**src/rtl/maze_pkg.sv**
```systemverilog
// Shared types and constants for the maze memory and the solver datapath.
package maze_pkg;

   typedef enum logic [1:0] {
      ST_CLEAR = 2'd0,
      ST_IDLE  = 2'd1,
      ST_LOAD  = 2'd2,
      ST_READY = 2'd3
   } maze_state_t;

   localparam int MAZE_N  = 16;
   localparam int COORD_W = 4;

   localparam logic [COORD_W-1:0] START_X = 4'd0;
   localparam logic [COORD_W-1:0] START_Y = 4'd0;
   localparam logic [COORD_W-1:0] END_X   = 4'd15;
   localparam logic [COORD_W-1:0] END_Y   = 4'd15;

endpackage

```
**src/rtl/maze_memory_bitmap.sv**
```systemverilog
// 16x16 bit array with whole-row write, single-bit set and a registered bit read.
module bitmap_16x16
   import maze_pkg::*;
(
   input  logic               cl,
   input  logic               rst,
   input  logic               row_we,
   input  logic [COORD_W-1:0] row_idx,
   input  logic [MAZE_N-1:0]  row_data,
   input  logic               bit_set,
   input  logic [COORD_W-1:0] x,
   input  logic [COORD_W-1:0] y,
   input  logic               rd_en,
   output logic               rd_bit
);

   logic [MAZE_N-1:0] bits_r [MAZE_N];
   logic              rd_bit_r;

   // storage array: contents deliberately survive reset
   always_ff @(posedge cl) begin
      if (row_we) begin
         bits_r[row_idx] <= row_data;
      end
      if (bit_set) begin
         bits_r[y][x] <= 1'b1;
      end
   end

   // read register: samples the pre-write value, so a same-edge set is not seen
   always_ff @(posedge cl) begin
      if (rst) begin
         rd_bit_r <= 1'b0;
      end else if (rd_en) begin
         rd_bit_r <= bits_r[y][x];
      end
   end

   assign rd_bit = rd_bit_r;

endmodule

```
**src/rtl/maze_memory.sv**
```systemverilog
// Maze wall/visited store: row-stream loader, visited clear sweep and 1-cycle cell queries.
module maze_memory
   import maze_pkg::*;
#(
   parameter int N = 16
) (
   input  logic               cl,
   input  logic               rst,
   input  logic               load_start,
   input  logic               load_valid,
   input  logic [N-1:0]       load_data,
   output logic               load_ready,
   output logic               load_done,
   output logic               maze_ok,
   output logic               busy,
   output logic               bad_maze,
   input  logic [COORD_W-1:0] x_pos,
   input  logic [COORD_W-1:0] y_pos,
   input  logic               rd,
   output logic               rd_valid,
   output logic               wall,
   output logic               visited,
   input  logic               mark,
   input  logic               clr_visited,
   output logic               err
);

   maze_state_t        state_r, state_nx_s;
   logic [COORD_W-1:0] cnt_r, cnt_nx_s;
   logic               loaded_r, loaded_nx_s;
   logic               pend_r, pend_nx_s;
   logic               done_r, done_nx_s;
   logic               err_r, err_nx_s;
   logic               maze_ok_r, rd_valid_r, bad_maze_r;
   logic               bad_start_r, bad_end_r;
   logic               wall_we_s, vis_clr_s, rd_acc_s, mark_acc_s;

   // next-state and per-cycle strobes
   always_comb begin
      state_nx_s  = state_r;
      cnt_nx_s    = cnt_r;
      loaded_nx_s = loaded_r;
      pend_nx_s   = pend_r;
      done_nx_s   = 1'b0;
      err_nx_s    = 1'b0;
      wall_we_s   = 1'b0;
      vis_clr_s   = 1'b0;
      rd_acc_s    = 1'b0;
      mark_acc_s  = 1'b0;
      case (state_r)
         ST_CLEAR: begin
            vis_clr_s = 1'b1;
            cnt_nx_s  = cnt_r + 4'd1;
            err_nx_s  = load_start | clr_visited;
            if (cnt_r == END_Y) begin
               state_nx_s = loaded_r ? ST_READY : ST_IDLE;
               done_nx_s  = loaded_r & pend_r;
               pend_nx_s  = 1'b0;
            end else begin
               state_nx_s = ST_CLEAR;
            end
         end
         ST_IDLE: begin
            if (load_start) begin
               state_nx_s  = ST_LOAD;
               cnt_nx_s    = 4'd0;
               loaded_nx_s = 1'b0;
            end else begin
               state_nx_s = ST_IDLE;
            end
         end
         ST_LOAD: begin
            err_nx_s = load_start | clr_visited;
            if (load_valid) begin
               wall_we_s = 1'b1;
               cnt_nx_s  = cnt_r + 4'd1;
               if (cnt_r == END_Y) begin
                  state_nx_s  = ST_CLEAR;
                  loaded_nx_s = 1'b1;
                  pend_nx_s   = 1'b1;
               end else begin
                  state_nx_s = ST_LOAD;
               end
            end else begin
               state_nx_s = ST_LOAD;
            end
         end
         ST_READY: begin
            if (load_start) begin
               state_nx_s  = ST_LOAD;
               cnt_nx_s    = 4'd0;
               loaded_nx_s = 1'b0;
            end else if (clr_visited) begin
               state_nx_s = ST_CLEAR;
               cnt_nx_s   = 4'd0;
            end else begin
               rd_acc_s   = rd;
               mark_acc_s = mark;
            end
         end
         default: begin
            state_nx_s  = ST_CLEAR;
            cnt_nx_s    = 4'd0;
            loaded_nx_s = 1'b0;
            pend_nx_s   = 1'b0;
         end
      endcase
   end

   // state, counter and registered status outputs
   always_ff @(posedge cl) begin
      if (rst) begin
         state_r     <= ST_CLEAR;
         cnt_r       <= 4'd0;
         loaded_r    <= 1'b0;
         pend_r      <= 1'b0;
         done_r      <= 1'b0;
         err_r       <= 1'b0;
         maze_ok_r   <= 1'b0;
         rd_valid_r  <= 1'b0;
         bad_maze_r  <= 1'b0;
         bad_start_r <= 1'b0;
         bad_end_r   <= 1'b0;
      end else begin
         state_r    <= state_nx_s;
         cnt_r      <= cnt_nx_s;
         loaded_r   <= loaded_nx_s;
         pend_r     <= pend_nx_s;
         done_r     <= done_nx_s;
         err_r      <= err_nx_s;
         maze_ok_r  <= (state_nx_s == ST_READY);
         rd_valid_r <= rd_acc_s;
         // corner walls are snooped off the load stream and published with load_done
         if (wall_we_s && (cnt_r == START_Y)) begin
            bad_start_r <= load_data[START_X];
         end
         if (wall_we_s && (cnt_r == END_Y)) begin
            bad_end_r <= load_data[END_X];
         end
         if (done_nx_s) begin
            bad_maze_r <= bad_start_r | bad_end_r;
         end
      end
   end

   bitmap_16x16 u_walls (
      .cl       (cl),
      .rst      (rst),
      .row_we   (wall_we_s),
      .row_idx  (cnt_r),
      .row_data (load_data),
      .bit_set  (1'b0),
      .x        (x_pos),
      .y        (y_pos),
      .rd_en    (rd_acc_s),
      .rd_bit   (wall)
   );

   bitmap_16x16 u_visited (
      .cl       (cl),
      .rst      (rst),
      .row_we   (vis_clr_s),
      .row_idx  (cnt_r),
      .row_data (16'h0000),
      .bit_set  (mark_acc_s),
      .x        (x_pos),
      .y        (y_pos),
      .rd_en    (rd_acc_s),
      .rd_bit   (visited)
   );

   assign load_ready = (state_r == ST_LOAD);
   assign busy       = (state_r == ST_LOAD) || (state_r == ST_CLEAR);
   assign maze_ok    = maze_ok_r;
   assign load_done  = done_r;
   assign err        = err_r;
   assign rd_valid   = rd_valid_r;
   assign bad_maze   = bad_maze_r;

endmodule
```
**config.mk**
```make
export PLATFORM = asap7
export DESIGN_NAME = maze_memory
export DESIGN_NICKNAME = d
export VERILOG_FILES = /design/src/rtl/maze_pkg.sv /design/src/rtl/maze_memory_bitmap.sv /design/src/rtl/maze_memory.sv
export SDC_FILE = /design/constraint.sdc
export NUM_CORES = 1
export LEC_CHECK = 0
export BUFFER_PORTS_ARGS = -buffer_cell BUFx4_ASAP7_75t_R
export CELL_PAD_IN_SITES_DETAIL_PLACEMENT = 1
export CELL_PAD_IN_SITES_GLOBAL_PLACEMENT = 2
export CORE_MARGIN = 1.2
export CORE_UTILIZATION = 43
export CORNER = TC
export CTS_CLUSTER_SIZE = 24
export DETAILED_ROUTE_END_ITERATION = 8
export PLACE_DENSITY = 0.94
export SYNTH_ARGS = -nofsm -noshare
export SYNTH_HDL_FRONTEND = slang
export SYNTH_HIERARCHICAL = 1
export SYNTH_MINIMUM_KEEP_SIZE = 0
export SYNTH_SLANG_ARGS = --single-unit
```
**constraint.sdc**
```tcl
# times in ps, capacitances in fF
create_clock -name cl -period 430 [get_ports cl]
set_input_delay 86 -clock cl [delete_from_list [all_inputs] [get_ports cl]]
set_output_delay 86 -clock cl [all_outputs]
set_load 1 [all_outputs]
```
==> impl_metrics.prom, run 1 <==
# TYPE chip_impl_metric gauge
chip_impl_info{name="ys_top_cells_by_area",value="DFFHQNx1 (39%), AO221x1 (19%), NOR2x1 (12%)"} 1
chip_impl_metric{name="layoutNonFillerInstCount",unit=""} 3260
chip_impl_metric{name="clkSlewWorstSetupHoldPaths",unit="ps"} 18
chip_impl_metric{name="worst-slew-pin-transition",unit="ps"} 181
chip_impl_metric{name="fp.coreArea",unit="um^2"} 918
chip_impl_metric{name="clock_tree.buffer_depth",unit=""} 3
chip_impl_metric{name="routed_wirelength",unit="um"} 10700
chip_impl_metric{name="grt_pass1_wl",unit="um"} 15800
chip_impl_metric{name="clock-skew-final",unit="ps"} 9.61
chip_impl_metric{name="final-setup-viol-count",unit=""} 0
chip_impl_metric{name="hold_slack",unit="ps"} 19.2
chip_impl_metric{name="grt.total_usage",unit=""} 0.114
chip_impl_metric{name="post-place-cells",unit=""} 3206
chip_impl_metric{name="proportion_of_power_drawn_by_the_clock_network",unit=""} 0.346
chip_impl_metric{name="drtIter0Drc",unit=""} 1233
chip_impl_metric{name="gpl_congestion",unit=""} 0.598
chip_impl_info{name="combinational_family_with_the_most_area_after_synthesis",value="compound AO/OA/AOI/OAI gates"} 1
chip_impl_metric{name="drv_cap",unit=""} 0
chip_impl_info{name="synthFlopType",value="DFFHQNx1"} 1
chip_impl_metric{name="total_m4_wirelength_after_detailed_routing",unit="um"} 1290
chip_impl_metric{name="p_leak",unit="nW"} 348
chip_impl_metric{name="netlist-cell-type-count",unit=""} 32
chip_impl_info{name="crit_path_end",value="u_walls/bits_r[9][8]"} 1
chip_impl_metric{name="max-slew-margin-rel",unit=""} 0.436
chip_impl_metric{name="row_count",unit=""} 112
chip_impl_metric{name="cts_setup_buffers",unit=""} 0
chip_impl_metric{name="post_dp_cell_area",unit="um^2"} 401
chip_impl_info{name="start_kind",value="flop"} 1
chip_impl_metric{name="synth-xor-area-share",unit=""} 0
chip_impl_metric{name="intPower",unit="mW"} 2.54
chip_impl_metric{name="wl_m3",unit="um"} 5500
chip_impl_metric{name="detailedRoute.firstPassIterationCount",unit=""} 5
chip_impl_metric{name="synth_compound_gate_area_share",unit=""} 0.299
chip_impl_metric{name="synthesized_area_fraction_occupied_by_and_or_nand_nor_cells",unit=""} 0.224
chip_impl_metric{name="reg2regPathDepth",unit=""} 7
chip_impl_metric{name="grt_max_degree",unit=""} 66
chip_impl_metric{name="cp.required",unit="ps"} 527
chip_impl_info{name="r2r_start",value="state_r[1]"} 1
chip_impl_metric{name="tritoncts_num_sinks",unit=""} 529
chip_impl_info{name="cell_at_the_root_of_the_clock_tree",value="BUFx8"} 1
chip_impl_metric{name="netlist_area",unit="um^2"} 398
chip_impl_metric{name="timing.final.max_slew_violations",unit=""} 0
chip_impl_metric{name="die_x",unit="um"} 32.8
chip_impl_info{name="r2r-end",value="u_walls/bits_r[9][8]"} 1
chip_impl_metric{name="wl_per_instance",unit="um"} 3.30
chip_impl_metric{name="setup_ws",unit="ps"} 47.9
chip_impl_info{name="worst_setup_path_end_kind",value="flop"} 1
chip_impl_metric{name="number_of_port_buffers",unit=""} 39
chip_impl_metric{name="post_cts_resize_count",unit=""} 0
chip_impl_info{name="synth.largest_area_cell",value="DFFHQNx1"} 1
chip_impl_metric{name="worstPathArrival",unit="ps"} 479
chip_impl_metric{name="total_chip_power",unit="mW"} 3.43
chip_impl_metric{name="power_switching",unit="uW"} 883
chip_impl_info{name="holdCritStartpoint",value="rst"} 1
chip_impl_metric{name="final_layout_size_suffix_gt1_frac",unit=""} 0.191
chip_impl_metric{name="seq_power_share",unit=""} 0.512
chip_impl_info{name="post-synth-top-count-cell",value="NOR2x1"} 1
chip_impl_metric{name="die_h",unit="um"} 32.8
chip_impl_info{name="cts_tree",value="done"} 1
chip_impl_info{name="yosys-top-cells-count",value="NOR2x1 (532), DFFHQNx1 (529), AO221x1 (518)"} 1
chip_impl_metric{name="critical_path_peak_fanout",unit=""} 14
chip_impl_metric{name="hpwlAfterDp",unit="um"} 6900
chip_impl_metric{name="vias_per_cell",unit=""} 9.28
chip_impl_metric{name="timing.reg2reg.setup_slack",unit="ps"} 48
chip_impl_metric{name="clock_tree.htree_level_count",unit=""} 1
chip_impl_metric{name="synth-warning-count",unit=""} 34
chip_impl_metric{name="finalInstanceArea",unit="um^2"} 415
chip_impl_metric{name="tns",unit="ps"} 0
chip_impl_metric{name="synthCells",unit=""} 2989
chip_impl_info{name="rsz0062_at_grt",value="false"} 1
chip_impl_metric{name="synth_async_sr_flop_share",unit=""} 0
chip_impl_metric{name="via_count",unit=""} 30261
chip_impl_metric{name="cts_hold_repair.buffers",unit=""} 0
chip_impl_info{name="crit_start",value="state_r[1]"} 1
chip_impl_metric{name="min_period_over_period",unit=""} 0.889
chip_impl_metric{name="first_global_vias",unit=""} 27266
chip_impl_metric{name="antenna_cells",unit=""} 0
chip_impl_metric{name="drc_errors",unit=""} 0
chip_impl_metric{name="final_core_util",unit=""} 0.452
chip_impl_metric{name="drtAntennaViolNets",unit=""} 0
chip_impl_metric{name="syn2layout_area_growth",unit="%"} 4.27
chip_impl_metric{name="area_share_of_the_largest_cell_type_after_synthesis",unit=""} 0.388
chip_impl_metric{name="worst_skew_pair.late_latency",unit="ps"} 104
chip_impl_metric{name="avgSynthCellArea",unit="um^2"} 0.133
chip_impl_metric{name="vdd_drop_max",unit="mV"} 4.31
chip_impl_metric{name="m2Wirelength",unit="um"} 3700
chip_impl_metric{name="finalHoldViolations",unit=""} 0
chip_impl_metric{name="synth-seq-cells",unit=""} 529
chip_impl_metric{name="cts-buffers-inserted",unit=""} 30
chip_impl_info{name="worst-setup-path-type",value="reg -> reg"} 1
chip_impl_metric{name="effective_utilization_at_floorplan",unit=""} 0.433
chip_impl_metric{name="pre_cts_ws",unit="ps"} 14.8
chip_impl_metric{name="i_o_pin_count",unit=""} 40
chip_impl_metric{name="power_density",unit="nW/um^2"} 8260
chip_impl_metric{name="finalNetCount",unit=""} 2988
chip_impl_metric{name="die-area",unit="um^2"} 1080
chip_impl_metric{name="netSwitchingFraction",unit=""} 0.258
chip_impl_metric{name="clock.fmax",unit="MHz"} 2620
chip_impl_metric{name="global_route.overflow_total",unit=""} 0
chip_impl_metric{name="p_comb_frac",unit=""} 0.142
chip_impl_metric{name="sequential_element_share_of_the_synthesized_area",unit=""} 0.388
chip_impl_metric{name="post_synth_fa_ha_maj_area_fraction",unit=""} 0
chip_impl_info{name="outcome",value="complete, no violations"} 1
chip_impl_info{name="hold_crit_path_type",value="in -> reg"} 1
chip_impl_metric{name="final_period_minus_worst_setup_slack",unit="ps"} 382
==> cell usage in the layout, fill, tap and decap left out, types with 3 or more instances in the layout <==
cell | synthesis | routed
INVx1 | 264 | 264
BUFx10 | 0 | 9
OR4x1 | 15 | 15
AND3x1 | 59 | 59
OA211x2 | 232 | 232
OR2x2 | 27 | 27
AND2x2 | 67 | 67
DFFHQNx1 | 529 | 529
BUFx3 | 19 | 47
AND4x1 | 29 | 29
AO32x1 | 6 | 6
NAND2x1 | 253 | 253
BUFx4f | 4 | 3
AO21x1 | 31 | 31
TIELOx1 | 1 | 113
INVx6 | 0 | 3
BUFx24 | 0 | 3
AOI21x1 | 13 | 13
BUFx8 | 0 | 3
INVx2 | 3 | 3
INVx3 | 2 | 4
AND5x1 | 7 | 7
OA33x2 | 48 | 48
OAI21x1 | 22 | 22
NOR2x1 | 532 | 532
BUFx16f | 0 | 28
BUFx4 | 0 | 38
OA21x2 | 6 | 6
AO221x1 | 518 | 518
OR3x1 | 18 | 18
BUFx6f | 6 | 36
==> critical path: stages (launching register included) <==
cell and delay, ps:
DFFHQNx1 78, INVx1 37, AND3x1 57, AND3x1 44
AND2x2 49, BUFx3 46, NOR2x1 15, AO221x1 34
==> sequential cells by signal, indices dropped and copies added (netlist names) <==
signal            cells
bad_end_r             1
bad_start_r           1
state_r               2
cnt_r                 4
maze_ok               1
u_walls/bits_r      256
u_walls/rd_bit        1
loaded_r              1
load_done             1
rd_valid              1
pend_r                1
u_visited/rd_bit      1
err                   1
bad_maze              1
u_visited/bits_r    256
==> how the worst min path moves through the flow <==
stage                 end  slack, ps  depth (start not counted)
6_report        load_done         19                          2
5_1_grt        state_r[0]         14                          2
4_1_cts         load_done          9                          2
3_5_place_dp       pend_r         66                          2
3_3_place_gp       pend_r         65                          2
2_1_floorplan      pend_r         63                          2
==> kinds of logic after synthesis <==
family          Yosys count
simple gates           1009
flops                   529
buf+inv                 569
compound gates          881
other cells               1
==> layout make-up <==
class                      instances  area, um^2
multi-input combinational       1890         208
fill                            5454         503
timing repair buffer             124        13.9
clock inverter                     8       0.962
inverter                         269        11.9
clock buffer                      46        12.7
tap                              281        8.19
tie                              113        4.94
sequential                       529         154
==> power groups by stage <==
stage	clock network [mW]	logic [mW]	registers, mW
after floorplan	0	0.421	1.79
after global placement	0	0.467	1.80
after detailed placement	0	0.475	1.80
after CTS	1.19	0.478	1.76
after global routing	1.23	0.508	1.76
final	1.19	0.487	1.75
==> per-layer routing <==
layer | global-route usage | vias up | part of all wire
M7 | 0 | - | 0
M6 | 0 | 0 | 0.00028
M5 | 0.0172 | 8 | 0.023
M4 | 0.0219 | 194 | 0.12
M3 | 0.250 | 2397 | 0.51
M2 | 0.261 | 16922 | 0.34
M1 | - | 10740 | -
No activity file was read; power rests on OpenSTA's default activity.
==> run 2, diff against run 1 <==
--- a/config.mk
+++ b/config.mk
@@ -8,12 +8,14 @@
 export BUFFER_PORTS_ARGS = -buffer_cell BUFx4_ASAP7_75t_R
 export CELL_PAD_IN_SITES_DETAIL_PLACEMENT = 1
 export CELL_PAD_IN_SITES_GLOBAL_PLACEMENT = 2
+export CORE_ASPECT_RATIO = 1.75
 export CORE_MARGIN = 1.2
 export CORE_UTILIZATION = 43
 export CORNER = TC
 export CTS_CLUSTER_SIZE = 24
 export DETAILED_ROUTE_END_ITERATION = 8
 export PLACE_DENSITY = 0.94
+export SETUP_SLACK_MARGIN = 50.0
 export SYNTH_ARGS = -nofsm -noshare
 export SYNTH_HDL_FRONTEND = slang
 export SYNTH_HIERARCHICAL = 1
==> impl_metrics.prom, run 2 (synthesis gave the netlist of run 1 again) <==
# TYPE chip_impl_metric gauge
chip_impl_metric{name="finalInstanceArea",unit="um^2"} 415
chip_impl_metric{name="cts_setup_buffers",unit=""} 0
chip_impl_metric{name="drv_cap",unit=""} 0
chip_impl_info{name="outcome",value="complete, no violations"} 1
chip_impl_metric{name="grt.total_usage",unit=""} 0.120
chip_impl_metric{name="timing.final.max_slew_violations",unit=""} 0
chip_impl_info{name="hold_crit_path_type",value="in -> reg"} 1
chip_impl_info{name="critical-path-slowest-cell",value="DFFHQNx1"} 1
chip_impl_metric{name="drtAntennaViolNets",unit=""} 0
chip_impl_info{name="most-common-layout-cells",value="NOR2x1 (532), DFFHQNx1 (528), AO221x1 (518)"} 1
chip_impl_metric{name="i_o_pin_count",unit=""} 40
chip_impl_metric{name="number_of_port_buffers",unit=""} 39
chip_impl_metric{name="worst_skew_pair.late_latency",unit="ps"} 102
chip_impl_metric{name="total_chip_power",unit="mW"} 3.29
chip_impl_metric{name="p_leak",unit="nW"} 348
chip_impl_info{name="cell_at_the_root_of_the_clock_tree",value="BUFx8"} 1
chip_impl_metric{name="worstPathArrival",unit="ps"} 464
chip_impl_metric{name="seq_power_share",unit=""} 0.533
chip_impl_metric{name="grt_max_degree",unit=""} 60
chip_impl_metric{name="clock_tree.htree_level_count",unit=""} 1
chip_impl_metric{name="clock_tree.buffer_depth",unit=""} 3
chip_impl_metric{name="grtUsagem2",unit=""} 0.220
chip_impl_metric{name="cp_num_cells",unit=""} 7
chip_impl_metric{name="wl_per_instance",unit="um"} 3.41
chip_impl_metric{name="syn2layout_area_growth",unit="%"} 4.40
chip_impl_metric{name="vdd_drop_max",unit="mV"} 3.35
chip_impl_metric{name="final-setup-viol-count",unit=""} 0
chip_impl_metric{name="min_period_over_period",unit=""} 0.868
chip_impl_info{name="worst_setup_path_end_kind",value="flop"} 1
chip_impl_metric{name="tns",unit="ps"} 0
chip_impl_metric{name="row_count",unit=""} 148
chip_impl_metric{name="timing.hold.worst_path_depth",unit=""} 2
chip_impl_metric{name="power_density",unit="nW/um^2"} 7920
chip_impl_metric{name="post-place-cells",unit=""} 3245
chip_impl_metric{name="routed_wirelength",unit="um"} 11200
chip_impl_metric{name="drtIter0Drc",unit=""} 1348
chip_impl_metric{name="layoutNonFillerInstCount",unit=""} 3289
chip_impl_metric{name="cts-buffers-inserted",unit=""} 27
chip_impl_metric{name="hold_slack",unit="ps"} 18.6
chip_impl_metric{name="cp.required",unit="ps"} 520
chip_impl_metric{name="critical_path.n_buffers_inverters",unit=""} 2
chip_impl_metric{name="clock.fmax",unit="MHz"} 2680
chip_impl_metric{name="first_global_vias",unit=""} 28062
chip_impl_metric{name="die_x",unit="um"} 25.4
chip_impl_metric{name="finalNetCount",unit=""} 3009
chip_impl_metric{name="post_dp_cell_area",unit="um^2"} 404
chip_impl_metric{name="hpwlAfterDp",unit="um"} 7560
chip_impl_metric{name="proportion_of_power_drawn_by_the_clock_network",unit=""} 0.316
chip_impl_metric{name="fp.coreArea",unit="um^2"} 917
chip_impl_metric{name="m3_demand_to_capacity_share_in_global_routing",unit=""} 0.304
chip_impl_info{name="busiest_layer",value="M3"} 1
chip_impl_metric{name="global_route.overflow_total",unit=""} 0
chip_impl_metric{name="detailedRoute.firstPassIterationCount",unit=""} 5
chip_impl_metric{name="die-area",unit="um^2"} 1080
chip_impl_metric{name="p_comb_frac",unit=""} 0.151
chip_impl_info{name="crit_chain",value="INVx1 > AND3x2 > AND3x1 > AND2x2 > BUFx3 > NOR2x1 > AO221x1"} 1
chip_impl_metric{name="clkSlewWorstSetupHoldPaths",unit="ps"} 18
chip_impl_metric{name="final_layout_size_suffix_gt1_frac",unit=""} 0.197
chip_impl_metric{name="critical_path_peak_fanout",unit=""} 14
chip_impl_metric{name="antenna_cells",unit=""} 0
chip_impl_info{name="start_kind",value="flop"} 1
chip_impl_metric{name="via_count",unit=""} 30017
chip_impl_metric{name="drc_errors",unit=""} 0
chip_impl_metric{name="effective_utilization_at_floorplan",unit=""} 0.434
chip_impl_metric{name="groute.layer.m4.usage",unit=""} 0.0119
chip_impl_info{name="most_frequent_standard_cell_in_the_layout_excluding_fill_and_tap_cells",value="NOR2x1"} 1
chip_impl_info{name="worst-setup-path-type",value="reg -> reg"} 1
chip_impl_metric{name="power_switching",unit="uW"} 854
chip_impl_metric{name="tritoncts_num_sinks",unit=""} 529
chip_impl_metric{name="intPower",unit="mW"} 2.43
chip_impl_metric{name="worst-slew-pin-transition",unit="ps"} 179
chip_impl_metric{name="reg2regPathDepth",unit=""} 7
chip_impl_metric{name="slowest_cell_delay_on_critical_path",unit="ps"} 77
chip_impl_metric{name="vias_per_cell",unit=""} 9.13
chip_impl_metric{name="clock-skew-final",unit="ps"} 11.1
chip_impl_info{name="cts_tree",value="done"} 1
chip_impl_info{name="timing.critical_path.max_delay_family",value="simple AND/OR/NAND/NOR gates"} 1
chip_impl_metric{name="max-slew-margin-rel",unit=""} 0.439
chip_impl_metric{name="final_period_minus_worst_setup_slack",unit="ps"} 373
chip_impl_info{name="largest_registers",value="u_visited/bits_r x256, u_walls/bits_r x256, cnt_r x4"} 1
chip_impl_metric{name="die_h",unit="um"} 42.6
chip_impl_metric{name="gpl_congestion",unit=""} 0.623
chip_impl_metric{name="grt_pass1_wl",unit="um"} 16300
chip_impl_metric{name="finalHoldViolations",unit=""} 0
chip_impl_info{name="rsz0062_at_grt",value="false"} 1
chip_impl_metric{name="netSwitchingFraction",unit=""} 0.260
-- run 2: changes by cell type in the layout (fill, tap and decap cells not counted), sizes merged --
cell,previous run,this run
BUF,170,190
INV,277,270
CKINVDC,0,1
-- run 2: final cells by class --
class	count	area, um^2
multi-input cells	1890	208
fillers	5503	502
inverters	269	11.9
repair buffers	148	16.3
well taps	296	8.63
flip-flops and latches	529	154
clock inverters	2	0.467
clock buffers	42	10.8
tie cells	113	4.94
-- run 2: power groups by stage --
stage          registers (mW)  clock network (mW)  logic (mW)
2_1_floorplan            1.79                   0       0.421
3_3_place_gp             1.80                   0       0.473
3_5_place_dp             1.81                   0       0.483
4_1_cts                  1.76                1.04       0.486
5_1_grt                  1.76                1.08       0.515
6_report                 1.75                1.04       0.495
-- run 2: per-stage QoR --
stage,util,setup slack [ps]
floorplan,-,90.1
global route,0.453,50.5
detailed placement,0.440,21.2
CTS,0.453,50.5
finish,0.453,56.6
global placement,0.440,25.5
-- run 2: final timing paths --
check | start | to | slack [ps]
worst min register to register | pend_r | pend_r | 67
worst max register to register | state_r[1] | u_walls/bits_r[10][9] | 57
worst max-delay path | state_r[1] | u_walls/bits_r[10][9] | 57
worst min-delay path | rst | loaded_r | 19
-- run 2: routing by layer --
metal,routed length [um],vias to the layer above,part of all wire
M1,-,10775,-
M2,3300,16927,0.29
M3,6580,2044,0.59
M4,920,267,0.082
M5,430,2,0.038
M6,0,2,0
M7,1,-,0.000089
-- run 2: timing repair --
item	4_1_cts	5_1_grt
hold buffers	0	0
endpoints found under the setup margin	0	106
endpoints found under the hold margin	0	0
gates resized for setup	0	6
==> run 3, diff against run 2 <==
--- a/config.mk
+++ b/config.mk
@@ -10,11 +10,11 @@
 export CELL_PAD_IN_SITES_GLOBAL_PLACEMENT = 2
 export CORE_ASPECT_RATIO = 1.75
 export CORE_MARGIN = 1.2
-export CORE_UTILIZATION = 43
+export CORE_UTILIZATION = 47
 export CORNER = TC
 export CTS_CLUSTER_SIZE = 24
 export DETAILED_ROUTE_END_ITERATION = 8
-export PLACE_DENSITY = 0.94
+export PLACE_DENSITY = 0.95
 export SETUP_SLACK_MARGIN = 50.0
 export SYNTH_ARGS = -nofsm -noshare
 export SYNTH_HDL_FRONTEND = slang
==> constraint.sdc (replaced) <==
# times in ps, capacitances in fF
create_clock -name cl -period 433 [get_ports cl]
set_input_delay 86.6 -clock cl [delete_from_list [all_inputs] [get_ports cl]]
set_output_delay 86.6 -clock cl [all_outputs]
set_load 1 [all_outputs]
==> impl_metrics.prom, run 3 (synthesis gave the netlist of run 1 again) <==
# TYPE chip_impl_metric gauge
chip_impl_info{name="outcome",value="complete, no violations"} 1
chip_impl_metric{name="final_layout_size_suffix_gt1_frac",unit=""} 0.193
chip_impl_info{name="most_frequent_standard_cell_in_the_layout_excluding_fill_and_tap_cells",value="NOR2x1"} 1
chip_impl_metric{name="detailedRoute.firstPassIterationCount",unit=""} 6
chip_impl_metric{name="hold_slack",unit="ps"} 21.3
chip_impl_metric{name="p_leak",unit="nW"} 347
chip_impl_info{name="crit_chain",value="BUFx3 > NAND2x1 > INVx1 > AND3x1 > AND3x1 > BUFx3 > NOR2x1 > AO221x1"} 1
chip_impl_metric{name="worst_skew_pair.late_latency",unit="ps"} 102
chip_impl_metric{name="netSwitchingFraction",unit=""} 0.263
chip_impl_info{name="most-common-layout-cells",value="NOR2x1 (532), DFFHQNx1 (528), AO221x1 (518)"} 1
chip_impl_metric{name="wl_m3",unit="um"} 6440
chip_impl_metric{name="fp.coreArea",unit="um^2"} 835
chip_impl_metric{name="global_route.overflow_total",unit=""} 0
chip_impl_metric{name="p_comb_frac",unit=""} 0.151
chip_impl_info{name="cell_at_the_root_of_the_clock_tree",value="BUFx8"} 1
chip_impl_info{name="worst_setup_path_end_kind",value="flop"} 1
chip_impl_metric{name="first_global_vias",unit=""} 27724
chip_impl_metric{name="seq_power_share",unit=""} 0.539
chip_impl_metric{name="final-setup-viol-count",unit=""} 0
chip_impl_metric{name="power_switching",unit="uW"} 849
chip_impl_metric{name="post_dp_cell_area",unit="um^2"} 403
chip_impl_metric{name="intPower",unit="mW"} 2.38
chip_impl_metric{name="layoutNonFillerInstCount",unit=""} 3265
chip_impl_metric{name="post-place-cells",unit=""} 3219
chip_impl_metric{name="grt_max_degree",unit=""} 98
chip_impl_metric{name="timing.final.max_slew_violations",unit=""} 0
chip_impl_metric{name="die_h",unit="um"} 40.9
chip_impl_metric{name="worst-slew-pin-transition",unit="ps"} 176
chip_impl_metric{name="cts-buffers-inserted",unit=""} 27
chip_impl_metric{name="tns",unit="ps"} 0
chip_impl_info{name="cts_tree",value="done"} 1
chip_impl_metric{name="routed_wirelength",unit="um"} 11100
chip_impl_metric{name="total_chip_power",unit="mW"} 3.23
chip_impl_info{name="rsz0062_at_grt",value="false"} 1
chip_impl_metric{name="effective_utilization_at_floorplan",unit=""} 0.477
chip_impl_info{name="largest_registers",value="u_visited/bits_r x256, u_walls/bits_r x256, cnt_r x4"} 1
chip_impl_info{name="worst-setup-path-type",value="reg -> reg"} 1
chip_impl_metric{name="proportion_of_power_drawn_by_the_clock_network",unit=""} 0.309
chip_impl_metric{name="wl_per_instance",unit="um"} 3.40
chip_impl_metric{name="vdd_drop_max",unit="mV"} 5.93
chip_impl_metric{name="hpwlAfterDp",unit="um"} 7480
chip_impl_info{name="start_kind",value="flop"} 1
chip_impl_metric{name="number_of_port_buffers",unit=""} 39
chip_impl_metric{name="drtIter0Drc",unit=""} 1412
chip_impl_metric{name="power_density",unit="nW/um^2"} 7800
chip_impl_metric{name="final_core_util",unit=""} 0.496
chip_impl_metric{name="cp.required",unit="ps"} 523
chip_impl_metric{name="m2Wirelength",unit="um"} 3270
chip_impl_metric{name="min_period_over_period",unit=""} 0.861
chip_impl_metric{name="antenna_cells",unit=""} 0
chip_impl_metric{name="finalHoldViolations",unit=""} 0
chip_impl_metric{name="grt.total_usage",unit=""} 0.128
chip_impl_metric{name="clkSlewWorstSetupHoldPaths",unit="ps"} 20
chip_impl_metric{name="total_m4_wirelength_after_detailed_routing",unit="um"} 1060
chip_impl_metric{name="i_o_pin_count",unit=""} 40
chip_impl_metric{name="cts_setup_buffers",unit=""} 0
chip_impl_metric{name="finalNetCount",unit=""} 2997
chip_impl_metric{name="syn2layout_area_growth",unit="%"} 3.97
chip_impl_metric{name="max-slew-margin-rel",unit=""} 0.450
chip_impl_metric{name="pre_cts_ws",unit="ps"} 9.48
chip_impl_metric{name="die-area",unit="um^2"} 997
chip_impl_metric{name="die_x",unit="um"} 24.4
chip_impl_metric{name="clock_tree.buffer_depth",unit=""} 3
chip_impl_info{name="hold_crit_path_type",value="in -> reg"} 1
chip_impl_metric{name="setup_ws",unit="ps"} 60.2
chip_impl_metric{name="critical_path_peak_fanout",unit=""} 32
chip_impl_metric{name="grt_pass1_wl",unit="um"} 16100
chip_impl_metric{name="clock.fmax",unit="MHz"} 2680
chip_impl_metric{name="vias_per_cell",unit=""} 9.23
chip_impl_metric{name="clock_tree.htree_level_count",unit=""} 1
chip_impl_metric{name="final_period_minus_worst_setup_slack",unit="ps"} 373
chip_impl_metric{name="via_count",unit=""} 30152
chip_impl_metric{name="drc_errors",unit=""} 0
chip_impl_metric{name="tritoncts_num_sinks",unit=""} 529
chip_impl_metric{name="row_count",unit=""} 141
chip_impl_info{name="critical-path-slowest-cell",value="DFFHQNx1"} 1
chip_impl_metric{name="drv_cap",unit=""} 0
chip_impl_metric{name="worstPathArrival",unit="ps"} 463
chip_impl_metric{name="finalInstanceArea",unit="um^2"} 414
chip_impl_metric{name="drtAntennaViolNets",unit=""} 0
chip_impl_metric{name="slowest_cell_delay_on_critical_path",unit="ps"} 58
chip_impl_metric{name="gpl_congestion",unit=""} 0.576
chip_impl_metric{name="clock-skew-final",unit="ps"} 11.0
[run 3: changes by cell type in the layout (fill, tap and decap cells not counted), sizes merged]
cell,delta
CKINVDC,-1
INV,+3
BUF,-12
[run 3: worst max-delay path, delay by kind of cell (launching register included)]
kind	cells	cell delay [ps]
buffers and inverters	3	114
flip-flops	1	58
AO/OA/AOI/OAI	1	35
AND/OR/NAND/NOR	4	119
[run 3: final cells by class]
cell class	instances	area [um^2]
Tie cell	113	4.94
Sequential cell	529	154
Fill cell	5179	421
Tap cell	282	8.22
Clock inverter	4	0.437
Inverter	269	11.9
Multi-Input combinational cell	1890	208
Timing Repair Buffer	136	15.8
Clock buffer	42	10.1
[run 3: path summary, 6_finish.rpt]
check | startpoint | to | slack (ps) | depth (start not counted)
worst max-delay path | state_r[0] | u_visited/bits_r[13][13] | 60 | 8
worst min-delay path | rst | bad_maze | 21 | 2
worst max register to register | state_r[0] | u_visited/bits_r[13][13] | 60 | 8
worst min register to register | pend_r | pend_r | 67 | 2
[run 3: power by group through the flow]
stage | sequential [mW] | clock, mW | combinational (mW)
after floorplan | 1.78 | 0 | 0.418
after global placement | 1.79 | 0 | 0.467
after detailed placement | 1.79 | 0 | 0.477
after CTS | 1.74 | 0.996 | 0.480
after global routing | 1.74 | 1.03 | 0.507
final | 1.74 | 0.998 | 0.488
[run 3: layer usage]
layer | part of all wire | GRT usage | vias up
M1 | - | - | 10753
M6 | 0.00018 | 0 | 3
M4 | 0.095 | 0.0127 | 228
M7 | 0.0012 | 0.00138 | -
M3 | 0.58 | 0.323 | 2295
M5 | 0.028 | 0.0256 | 5
M2 | 0.29 | 0.245 | 16868
[run 3: timing repair]
item | in CTS | in global routing
resized for setup | 0 | 2
hold buffers | 0 | 0
setup endpoints to repair | 0 | 54
